**config.mk**
```make
export PLATFORM = asap7
export DESIGN_NAME = pipeline_hazard_ctrl_flat
export DESIGN_NICKNAME = d
export VERILOG_FILES = /design/src/rtl/hazard_pkg.sv /design/src/rtl/pipeline_hazard_ctrl_if.sv /design/src/rtl/sat_counter.sv /design/src/rtl/pipeline_hazard_ctrl.sv /design/src/flat_wrapper.sv
export SDC_FILE = /design/constraint.sdc
export NUM_CORES = 1
export LEC_CHECK = 0
export BUFFER_PORTS_ARGS = -buffer_cell BUFx4_ASAP7_75t_R
export CORE_MARGIN = 0.5
export CORE_UTILIZATION = 30
export CORNER = BC
export DETAILED_ROUTE_END_ITERATION = 6
export SLEW_MARGIN = 40
export SYNTH_ARGS = -nofsm -noshare
export SYNTH_HDL_FRONTEND = slang
export SYNTH_SLANG_ARGS = --single-unit
```
**constraint.sdc**
```tcl
# times in ps, capacitances in fF
create_clock -name clk -period 330 [get_ports clk]
set_input_delay 16.5 -clock clk [delete_from_list [all_inputs] [get_ports clk]]
set_output_delay 16.5 -clock clk [all_outputs]
set_load 5 [all_outputs]
```
**src/rtl/hazard_pkg.sv**
```systemverilog
// Shared types and control-word constants for the pipeline hazard controller.
// Contents: FSM state enum, packed pipeline control word, and one constant
// control word per priority case (mem stall > redirect > flush > load-use > run).
package hazard_pkg;

  typedef enum logic [0:0] {
    RUN   = 1'b0,
    FLUSH = 1'b1
  } hz_state_t;

  typedef struct packed {
    logic pc_en;
    logic ifid_en;
    logic ifid_clr;
    logic idex_en;
    logic idex_clr;
    logic exmem_en;
    logic memwb_clr;
  } pipe_ctrl_t;

  // Control words in priority order, highest first; CTRL_OFF applies during rst.
  localparam pipe_ctrl_t CTRL_MEM_STALL = 7'b000_000_1;
  localparam pipe_ctrl_t CTRL_REDIRECT  = 7'b111_111_0;
  localparam pipe_ctrl_t CTRL_FLUSH     = 7'b111_101_0;
  localparam pipe_ctrl_t CTRL_LOAD_USE  = 7'b000_111_0;
  localparam pipe_ctrl_t CTRL_RUN       = 7'b110_101_0;
  localparam pipe_ctrl_t CTRL_OFF       = 7'b000_000_0;

endpackage

```
**src/rtl/pipeline_hazard_ctrl_if.sv**
```systemverilog
// Hazard-controller bundle between the pipeline datapath and the controller.
// master: datapath side (drives hazard inputs, receives stage controls/status).
// slave : controller side (inputs: register indices, load/redirect/stall
//         flags; outputs: stage en/clr, in_flush, mem_timeout, perf counters).
interface pipeline_hazard_ctrl_if #(
  parameter int unsigned REG_W = 5,
  parameter int unsigned CNT_W = 32
);
  logic [REG_W-1:0] id_rs1;
  logic [REG_W-1:0] id_rs2;
  logic             id_use_rs1;
  logic             id_use_rs2;
  logic             ex_mem_read;
  logic [REG_W-1:0] ex_rd;
  logic             ex_redirect;
  logic             mem_stall_req;

  logic             pc_en;
  logic             ifid_en;
  logic             ifid_clr;
  logic             idex_en;
  logic             idex_clr;
  logic             exmem_en;
  logic             memwb_clr;
  logic             in_flush;
  logic             mem_timeout;
  logic [CNT_W-1:0] stall_cycles;
  logic [CNT_W-1:0] flush_events;

  modport master (
    output id_rs1, id_rs2, id_use_rs1, id_use_rs2, ex_mem_read, ex_rd,
           ex_redirect, mem_stall_req,
    input  pc_en, ifid_en, ifid_clr, idex_en, idex_clr, exmem_en, memwb_clr,
           in_flush, mem_timeout, stall_cycles, flush_events
  );

  modport slave (
    input  id_rs1, id_rs2, id_use_rs1, id_use_rs2, ex_mem_read, ex_rd,
           ex_redirect, mem_stall_req,
    output pc_en, ifid_en, ifid_clr, idex_en, idex_clr, exmem_en, memwb_clr,
           in_flush, mem_timeout, stall_cycles, flush_events
  );
endinterface

```
**src/rtl/sat_counter.sv**
```systemverilog
// Saturating up-counter with synchronous active-high reset.
// Ports: clk, rst, inc (count enable), count (current value, sticks at all-ones).
module sat_counter #(
  parameter int unsigned WIDTH = 32
) (
  input  logic             clk,
  input  logic             rst,
  input  logic             inc,
  output logic [WIDTH-1:0] count
);

  logic [WIDTH-1:0] count_q, count_d;

  // Next count: hold at all-ones once saturated
  always_comb begin
    count_d = count_q;
    if (inc && (count_q != '1)) count_d = count_q + WIDTH'(1);
  end

  always_ff @(posedge clk) begin
    if (rst) count_q <= '0;
    else     count_q <= count_d;
  end

  assign count = count_q;

endmodule

```
**src/rtl/pipeline_hazard_ctrl.sv**
```systemverilog
// Central stall/flush controller for the 5-stage pipeline: load-use bubbles,
// EX redirects with FETCH_LAT extra IF/ID flush cycles, data-memory wait
// states, a sticky memory-timeout flag and saturating stall/flush counters.
// Ports: clk, rst (sync, active-high), hz (slave modport carrying all hazard
// inputs and the combinational stage controls, status and counters).
module pipeline_hazard_ctrl
  import hazard_pkg::*;
#(
  parameter int unsigned REG_W     = 5,
  parameter int unsigned FETCH_LAT = 1,
  parameter int unsigned MAX_WAIT  = 255,
  parameter int unsigned CNT_W     = 32
) (
  input  logic                  clk,
  input  logic                  rst,
  pipeline_hazard_ctrl_if.slave hz
);

  localparam int unsigned WAIT_W = $clog2(MAX_WAIT + 1);
  localparam logic [WAIT_W-1:0] WAIT_MAX  = WAIT_W'(MAX_WAIT);
  localparam logic [3:0]        FLUSH_LEN = 4'(FETCH_LAT);
  localparam bit                HAS_FLUSH = (FETCH_LAT != 0);

  hz_state_t         state_q, state_d;
  logic [3:0]        flush_cnt_q, flush_cnt_d;
  logic [WAIT_W-1:0] wait_cnt_q, wait_cnt_d;
  logic              mem_timeout_q, mem_timeout_d;
  pipe_ctrl_t        ctrl_c;
  logic              load_use_c;
  logic              flush_inc_c;

  // Load in EX whose destination is read by the instruction in ID
  assign load_use_c = (state_q == RUN) && hz.ex_mem_read && (hz.ex_rd != REG_W'(0)) &&
                      ((hz.id_use_rs1 && (hz.id_rs1 == hz.ex_rd)) ||
                       (hz.id_use_rs2 && (hz.id_rs2 == hz.ex_rd)));

  always_ff @(posedge clk) begin
    if (rst) begin
      state_q       <= RUN;
      flush_cnt_q   <= '0;
      wait_cnt_q    <= '0;
      mem_timeout_q <= 1'b0;
    end else begin
      state_q       <= state_d;
      flush_cnt_q   <= flush_cnt_d;
      wait_cnt_q    <= wait_cnt_d;
      mem_timeout_q <= mem_timeout_d;
    end
  end

  // Priority resolution and next state; a redirect under mem stall waits for EX to unfreeze
  always_comb begin
    state_d     = state_q;
    flush_cnt_d = flush_cnt_q;
    ctrl_c      = CTRL_RUN;
    flush_inc_c = 1'b0;
    if (rst) begin
      ctrl_c = CTRL_OFF;
    end else if (hz.mem_stall_req) begin
      ctrl_c = CTRL_MEM_STALL;
    end else if (hz.ex_redirect) begin
      ctrl_c      = CTRL_REDIRECT;
      flush_inc_c = 1'b1;
      if (HAS_FLUSH) begin
        state_d     = FLUSH;
        flush_cnt_d = FLUSH_LEN;
      end else begin
        state_d = RUN;
      end
    end else if (state_q == FLUSH) begin
      ctrl_c      = CTRL_FLUSH;
      flush_cnt_d = flush_cnt_q - 4'd1;
      if (flush_cnt_q == 4'd1) state_d = RUN;
    end else if (load_use_c) begin
      ctrl_c = CTRL_LOAD_USE;
    end
  end

  // Consecutive mem-stall cycle counter and sticky timeout
  always_comb begin
    wait_cnt_d = '0;
    if (hz.mem_stall_req) begin
      wait_cnt_d = (wait_cnt_q == WAIT_MAX) ? wait_cnt_q : wait_cnt_q + WAIT_W'(1);
    end
    mem_timeout_d = mem_timeout_q | (wait_cnt_d == WAIT_MAX);
  end

  sat_counter #(.WIDTH(CNT_W)) u_stall_cnt (
    .clk   (clk),
    .rst   (rst),
    .inc   (~ctrl_c.pc_en),
    .count (hz.stall_cycles)
  );

  sat_counter #(.WIDTH(CNT_W)) u_flush_cnt (
    .clk   (clk),
    .rst   (rst),
    .inc   (flush_inc_c),
    .count (hz.flush_events)
  );

  assign hz.pc_en       = ctrl_c.pc_en;
  assign hz.ifid_en     = ctrl_c.ifid_en;
  assign hz.ifid_clr    = ctrl_c.ifid_clr;
  assign hz.idex_en     = ctrl_c.idex_en;
  assign hz.idex_clr    = ctrl_c.idex_clr;
  assign hz.exmem_en    = ctrl_c.exmem_en;
  assign hz.memwb_clr   = ctrl_c.memwb_clr;
  assign hz.in_flush    = (state_q == FLUSH);
  assign hz.mem_timeout = mem_timeout_q;

endmodule

```
**src/flat_wrapper.sv**
```systemverilog
// flat-port wrapper written by rule: the top's interface ports become plain ports
module pipeline_hazard_ctrl_flat import hazard_pkg::*;
#(
  parameter int unsigned REG_W     = 5,
  parameter int unsigned FETCH_LAT = 1,
  parameter int unsigned MAX_WAIT  = 255,
  parameter int unsigned CNT_W     = 32
)
  (clk, rst, hz_id_rs1, hz_id_rs2, hz_id_use_rs1, hz_id_use_rs2, hz_ex_mem_read, hz_ex_rd, hz_ex_redirect, hz_mem_stall_req, hz_pc_en, hz_ifid_en, hz_ifid_clr, hz_idex_en, hz_idex_clr, hz_exmem_en, hz_memwb_clr, hz_in_flush, hz_mem_timeout, hz_stall_cycles, hz_flush_events);
  pipeline_hazard_ctrl_if #(.REG_W(REG_W), .CNT_W(CNT_W)) hz_i ();
  input  logic clk;
  input  logic rst;
  input wire logic [$bits(hz_i.id_rs1)-1:0] hz_id_rs1;
  input wire logic [$bits(hz_i.id_rs2)-1:0] hz_id_rs2;
  input wire logic [$bits(hz_i.id_use_rs1)-1:0] hz_id_use_rs1;
  input wire logic [$bits(hz_i.id_use_rs2)-1:0] hz_id_use_rs2;
  input wire logic [$bits(hz_i.ex_mem_read)-1:0] hz_ex_mem_read;
  input wire logic [$bits(hz_i.ex_rd)-1:0] hz_ex_rd;
  input wire logic [$bits(hz_i.ex_redirect)-1:0] hz_ex_redirect;
  input wire logic [$bits(hz_i.mem_stall_req)-1:0] hz_mem_stall_req;
  output wire logic [$bits(hz_i.pc_en)-1:0] hz_pc_en;
  output wire logic [$bits(hz_i.ifid_en)-1:0] hz_ifid_en;
  output wire logic [$bits(hz_i.ifid_clr)-1:0] hz_ifid_clr;
  output wire logic [$bits(hz_i.idex_en)-1:0] hz_idex_en;
  output wire logic [$bits(hz_i.idex_clr)-1:0] hz_idex_clr;
  output wire logic [$bits(hz_i.exmem_en)-1:0] hz_exmem_en;
  output wire logic [$bits(hz_i.memwb_clr)-1:0] hz_memwb_clr;
  output wire logic [$bits(hz_i.in_flush)-1:0] hz_in_flush;
  output wire logic [$bits(hz_i.mem_timeout)-1:0] hz_mem_timeout;
  output wire logic [$bits(hz_i.stall_cycles)-1:0] hz_stall_cycles;
  output wire logic [$bits(hz_i.flush_events)-1:0] hz_flush_events;
  assign hz_i.id_rs1 = hz_id_rs1;
  assign hz_i.id_rs2 = hz_id_rs2;
  assign hz_i.id_use_rs1 = hz_id_use_rs1;
  assign hz_i.id_use_rs2 = hz_id_use_rs2;
  assign hz_i.ex_mem_read = hz_ex_mem_read;
  assign hz_i.ex_rd = hz_ex_rd;
  assign hz_i.ex_redirect = hz_ex_redirect;
  assign hz_i.mem_stall_req = hz_mem_stall_req;
  assign hz_pc_en = hz_i.pc_en;
  assign hz_ifid_en = hz_i.ifid_en;
  assign hz_ifid_clr = hz_i.ifid_clr;
  assign hz_idex_en = hz_i.idex_en;
  assign hz_idex_clr = hz_i.idex_clr;
  assign hz_exmem_en = hz_i.exmem_en;
  assign hz_memwb_clr = hz_i.memwb_clr;
  assign hz_in_flush = hz_i.in_flush;
  assign hz_mem_timeout = hz_i.mem_timeout;
  assign hz_stall_cycles = hz_i.stall_cycles;
  assign hz_flush_events = hz_i.flush_events;
  pipeline_hazard_ctrl #(.REG_W(REG_W), .FETCH_LAT(FETCH_LAT), .MAX_WAIT(MAX_WAIT), .CNT_W(CNT_W)) u_core (.clk(clk), .rst(rst), .hz(hz_i));
endmodule
```
==> impl_metrics.tcl, run 1 <==
set metrics [dict create \
    cts_tree "built" \
    yosys_warnings 1 \
    async_flop_share 0 \
    clock_path_buffers 2 \
    p_int_uw 485 \
    vias 4570 \
    pre_cts_ws_ps 54.9 \
    hp-start "hz_mem_stall_req" \
    synth_ff_type "DFFHQNx1" \
    timing.fmax_mhz 3650 \
    drt-pass1-iter-count 4 \
    wl_m2_um 471 \
    wl_per_cell_um 1.77 \
    p_per_area_nw_per_um2 8820 \
    required_ps 370 \
    hold_viol_final 0 \
    drc 0 \
    critPathLaunchType "flip-flop" \
    dp_hpwl_um 910 \
    dr_wl_m3_um 581 \
    hold_depth 3 \
    grt_overflow 0 \
    die_area_um2 230 \
    grt.total_usage 0.0660 \
    period_share 0.830 \
    crit_top_cell "OR4x1" \
    start_util 0.304 \
    core_area_um2 198 \
    n_fill_cell 968 \
    ir_worst_vdd_mv 2.81 \
    postSynthCellCount 474 \
    grt_max_degree 45 \
    grt_pass1_vias 4353 \
    tns_ps 0 \
    die_h_um 15.2 \
    p_sw_frac 0.252 \
    endpoint_kind "flip-flop" \
    cpPeakStageDelay_ps 58 \
    clkLatencyLatePin_ps 48 \
    antennaDiodeCount 0 \
    hold_buffers 2 \
    final_antenna_net_count 0 \
    cts_buffers 9 \
    fin_worst_skew_ps 3.34 \
    cts_setup_buffers 0 \
    htreeDepth 3 \
    r2r_end "u_core.u_flush_cnt.count[5]" \
    drive_gt1_frac 0.358 \
    maxSlewViolCount 0 \
    ys_seq_area_frac 0.378 \
    tightestPinTransition_ps 83.4 \
    r2r_cells 6 \
    setup-violations-final 0 \
    m4_length_um 102 \
    p_clk_frac 0.335 \
    final_common_cell "BUFx4" \
    setup_ws_ps 56.1 \
    criticalPathCategory "reg -> reg" \
    fin_area_um2 73.5 \
    post-route-min-period_ps 274 \
    nets 589 \
    highest_layer "M5" \
    switchingPower_uw 163 \
    placed_area_um2 71.8 \
    drt-initial-drc-count 132 \
    cts_sinks 78 \
    combPwrFrac 0.103 \
    worst_ep_arrival_time_ps 314 \
    place_congestion 0.570 \
    mostFrequentLayoutCells "BUFx4, DFFHQNx1, INVx1" \
    rsz0062_at_grt "false" \
    crit_chain "OR4x1, OR5x1, NOR3x1, OR4x1, XNOR2x2, AND2x2" \
    outcome "finished clean" \
    seqPwrFrac 0.561 \
    wirelength_um 1200 \
    syn-num-nets 496 \
    cts_root_buffer "BUFx4" \
    r2r-start "u_core.u_flush_cnt.count[0]" \
    rrSetupSlack_ps 56 \
    via_per_inst 6.76 \
    synth_cell_type_count 31 \
    die_x_um 15.2 \
    hold_ws_ps 4.99 \
    syn_area_per_cell_um2 0.127 \
    std_cell_rows 52 \
    slowest_stage "OR5x1" \
    maxSlewHeadroom 0.739 \
    ctsResizeCount 0 \
    path_clk_slew_ps 17 \
    port-buffer-count 94 \
    hp-class "in -> reg" \
    worstPathMaxFanout 15 \
    max_cap_violations 0 \
    grt_pass1_wl_um 1980 \
    syn_area_um2 60.2 \
    area_growth_syn_to_layout_pct 22.2 \
    ios 95 \
    leakage_uw 0.0467 \
    worstHoldEndpoint "u_core.flush_cnt_q[2]" \
    ys_seq_elements 78 \
]
[cells in the mapped netlist, types with 5 or more instances]
cell type / count / share of area
AND4x1: 6 / 0.010
OR2x2: 8 / 0.012
NOR3x1: 9 / 0.024
BUFx3: 5 / 0.0073
OA21x2: 19 / 0.032
OR3x1: 35 / 0.051
OR4x1: 29 / 0.049
OA211x2: 11 / 0.021
INVx1: 77 / 0.056
NAND2x1: 13 / 0.019
AO21x1: 10 / 0.015
BUFx2: 17 / 0.021
AND2x2: 17 / 0.025
OR5x1: 15 / 0.029
DFFHQNx1: 78 / 0.38
AND3x1: 27 / 0.039
AOI21x1: 16 / 0.031
XNOR2x2: 18 / 0.048
OAI21x1: 31 / 0.060
NOR2x1: 10 / 0.015
[flip-flops by register name, indices dropped and copies added, names as in the netlist]
name                      flops
u_core.u_flush_cnt.count     32
u_core.u_stall_cnt.count     32
u_core.hz.in_flush            1
u_core.hz.mem_timeout         1
u_core.flush_cnt_q            4
u_core.wait_cnt_q             8
[logic make-up after synthesis]
logic type,count (synthesis),share of synthesized area
simple gates,178,0.290
buf+inv,99,0.0839
compound gates,96,0.186
flops,78,0.378
xor+xnor,23,0.0618
[metal layers]
metal,up-vias,GRT usage
M4,72,0.0295
M2,2407,0.143
M7,-,0
M1,1834,-
M3,257,0.130
M5,0,0.0197
M6,0,0
[power by group through the flow]
stage / combinational [uW] / sequential [uW] / clock (uW)
floorplan: 46.8 / 377 / 0
global placement: 65.8 / 377 / 0
detailed placement: 66.5 / 377 / 0
CTS: 67.1 / 364 / 224
global route: 69.9 / 364 / 235
finish: 67.0 / 364 / 217
[final cells by class]
cell class              count  area (um2)  share of cell area
well taps                 104        3.03              0.0413
multi-input cells         297        32.4               0.440
clock inverters             3       0.219             0.00298
flip-flops and latches     78        22.7               0.309
inverters                  77        3.37              0.0458
clock buffers              13        1.30              0.0177
repair buffers            104        10.5               0.143
[worst max-delay path: cells and delay by family (launching register included)]
family        cells  cell delay, ps
flops             1              50
xor+xnor          1              24
simple gates      5             189
[metrics by stage]
step                cells  total power, uW   util
floorplan             474              424      -
global placement      657              443  0.363
detailed placement    657              444  0.363
CTS                   675              655  0.371
global route          676              668  0.372
finish                676              648  0.372
[worst max-delay path by stage]
stage	slack, ps	from	endpoint	cells past startpoint
floorplan	83	u_core.u_flush_cnt.count[10]	u_core.u_flush_cnt.count[27]	6
CTS	57	u_core.u_flush_cnt.count[0]	u_core.u_flush_cnt.count[5]	6
global placement	58	u_core.u_flush_cnt.count[0]	u_core.u_flush_cnt.count[5]	6
finish	56	u_core.u_flush_cnt.count[0]	u_core.u_flush_cnt.count[5]	6
detailed placement	55	u_core.u_flush_cnt.count[0]	u_core.u_flush_cnt.count[2]	6
global route	47	u_core.u_flush_cnt.count[0]	u_core.u_flush_cnt.count[5]	6
Note: power is estimated with default switching activity, not from simulation.
==> inputs of run 2 (changes only) <==
==> constraint.sdc (replaced) <==
# times in ps, capacitances in fF
create_clock -name clk -period 266 [get_ports clk]
set_input_delay 13.3 -clock clk [delete_from_list [all_inputs] [get_ports clk]]
set_output_delay 13.3 -clock clk [all_outputs]
set_load 5 [all_outputs]
==> run 2 against run 1 <==
  * Final cell count rose by 3.0%
  * Critical path depth stayed put
  * Clock skew fell by 0.34 ps
  * Register-to-register slack got worse by 44 ps
  * Sequential power up 24%
  * Die area is the same
  * Count of clock-buffer cells in the layout is 2 higher
  * Final area rose by 3.8%
  * Worst setup slack lost 44 ps
  * Global-route usage barely moved
  * Core utilization up 1.4 points
  * Largest cell class unchanged
  * Largest power group unchanged
==> impl_metrics.tcl, run 2 (same netlist as run 1, synthesis figures left out) <==
set metrics [dict create \
    maxSlewHeadroom 0.762 \
    period_share 0.956 \
    post-route-min-period_ps 254 \
    place_congestion 0.554 \
    ir_worst_vdd_mv 4.14 \
    rsz0062_at_grt "false" \
    ctsResizeCount 0 \
    max_cap_violations 0 \
    port-buffer-count 94 \
    critPathLaunchType "flip-flop" \
    via_per_inst 6.64 \
    final_common_cell "BUFx4" \
    timing.fmax_mhz 3930 \
    drt-initial-drc-count 96 \
    drt-pass1-iter-count 4 \
    die_x_um 15.2 \
    n_fill_cell 964 \
    cts_root_buffer "BUFx4" \
    drive_gt1_frac 0.380 \
    worstPathMaxFanout 39 \
    die_area_um2 230 \
    post_layout_nonfiller_instances 696 \
    grt_pass1_wl_um 1980 \
    area_growth_syn_to_layout_pct 26.8 \
    nets 610 \
    criticalPathCategory "reg -> out" \
    mostFrequentLayoutCells "BUFx4, DFFHQNx1, INVx1" \
    std_cell_rows 52 \
    maxSlewViolCount 0 \
    grt_pass1_vias 4358 \
    endpoint_kind "primary output" \
    core_area_um2 198 \
    final-seq-area_um2 22.7 \
    required_ps 253 \
    hold_viol_final 0 \
    grt_max_degree 34 \
    dp_hpwl_um 944 \
    grt.m2_usage 0.142 \
    dp.cells 677 \
    clkLatencyLatePin_ps 48 \
    cts_tree "built" \
    path_clk_slew_ps 18 \
    setup-violations-final 0 \
    grt.total_usage 0.0657 \
    antennaDiodeCount 0 \
    p_per_area_nw_per_um2 12100 \
    tightestPinTransition_ps 76.1 \
    wirelength_um 1230 \
    fin_worst_skew_ps 3.00 \
    grt_overflow 0 \
    cts_buffers 9 \
    start_util 0.304 \
    grt.busiest_layer "M2" \
    m4_usage 0.0285 \
    htreeDepth 3 \
    final_antenna_net_count 0 \
    vias 4620 \
    ios 95 \
    worst_ep_arrival_time_ps 241 \
    wl_per_cell_um 1.76 \
    outcome "finished clean" \
    cts_sinks 78 \
    m3_usage 0.132 \
    die_h_um 15.2 \
    tns_ps 0 \
    multi_input_area_um2 32.4 \
    hp-class "in -> reg" \
    clock_path_buffers 2 \
    drc 0 \
    leakage_uw 0.0507 \
]
## run 2: cell type report
cell class / instances / area share
clock buffer: 15 / 0.0306
sequential: 78 / 0.298
tap: 104 / 0.0398
timing repair buffer: 125 / 0.163
inverter: 77 / 0.0442
multi-input combinational: 297 / 0.424
## run 2: path summary, 6_finish.rpt
path                                    start                            to  slack [ps]  cells after the start
setup reg to reg  u_core.u_stall_cnt.count[3]  u_core.u_stall_cnt.count[21]          13                      7
setup / recovery           u_core.hz.in_flush                    hz_ifid_en          12                      6
hold / removal                 hz_ex_redirect            u_core.hz.in_flush           9                      4
hold reg to reg         u_core.hz.mem_timeout         u_core.hz.mem_timeout          36                      1
## run 2: where the power goes
group,internal [uW],switching (uW)
sequential,446,4.52
clock,228,155
combinational,45.1,43.4
total,719,203
## run 2: per-stage QoR
stage | instance area (um2) | worst slack, ps | hold slack, ps | utilization | power (uW)
2_1_floorplan | 60.2 | 18.5 | 25.9 | - | 526
3_3_place_gp | 73.6 | 14.6 | 36.7 | 0.372 | 553
3_5_place_dp | 73.6 | 13.3 | 36.9 | 0.372 | 554
4_1_cts | 76.1 | 6.73 | 0.00841 | 0.385 | 927
5_1_grt | 76.3 | 5.34 | 7.29 | 0.386 | 942
6_report | 76.3 | 11.6 | 9.46 | 0.386 | 922
## run 2: timing repair
action / CTS / global route
hold buffers: 2 / 1
hold endpoints to repair: 2 / 1
endpoints found under the setup margin: 0 / 1
setup buffers: 0 / 2
## run 2: worst max-delay path: stages (launching register included)
cell	delay, ps
DFFHQNx1	47
AND2x2	21
AND3x1	19
AO21x1	17
INVx1	9
BUFx6f	19
BUFx4	39
## run 2: layer usage
layer	part of all wire	routed length, um
M2	0.39	481
M3	0.49	605
M4	0.081	99
M5	0.033	40
M6	0	0
M7	0	0
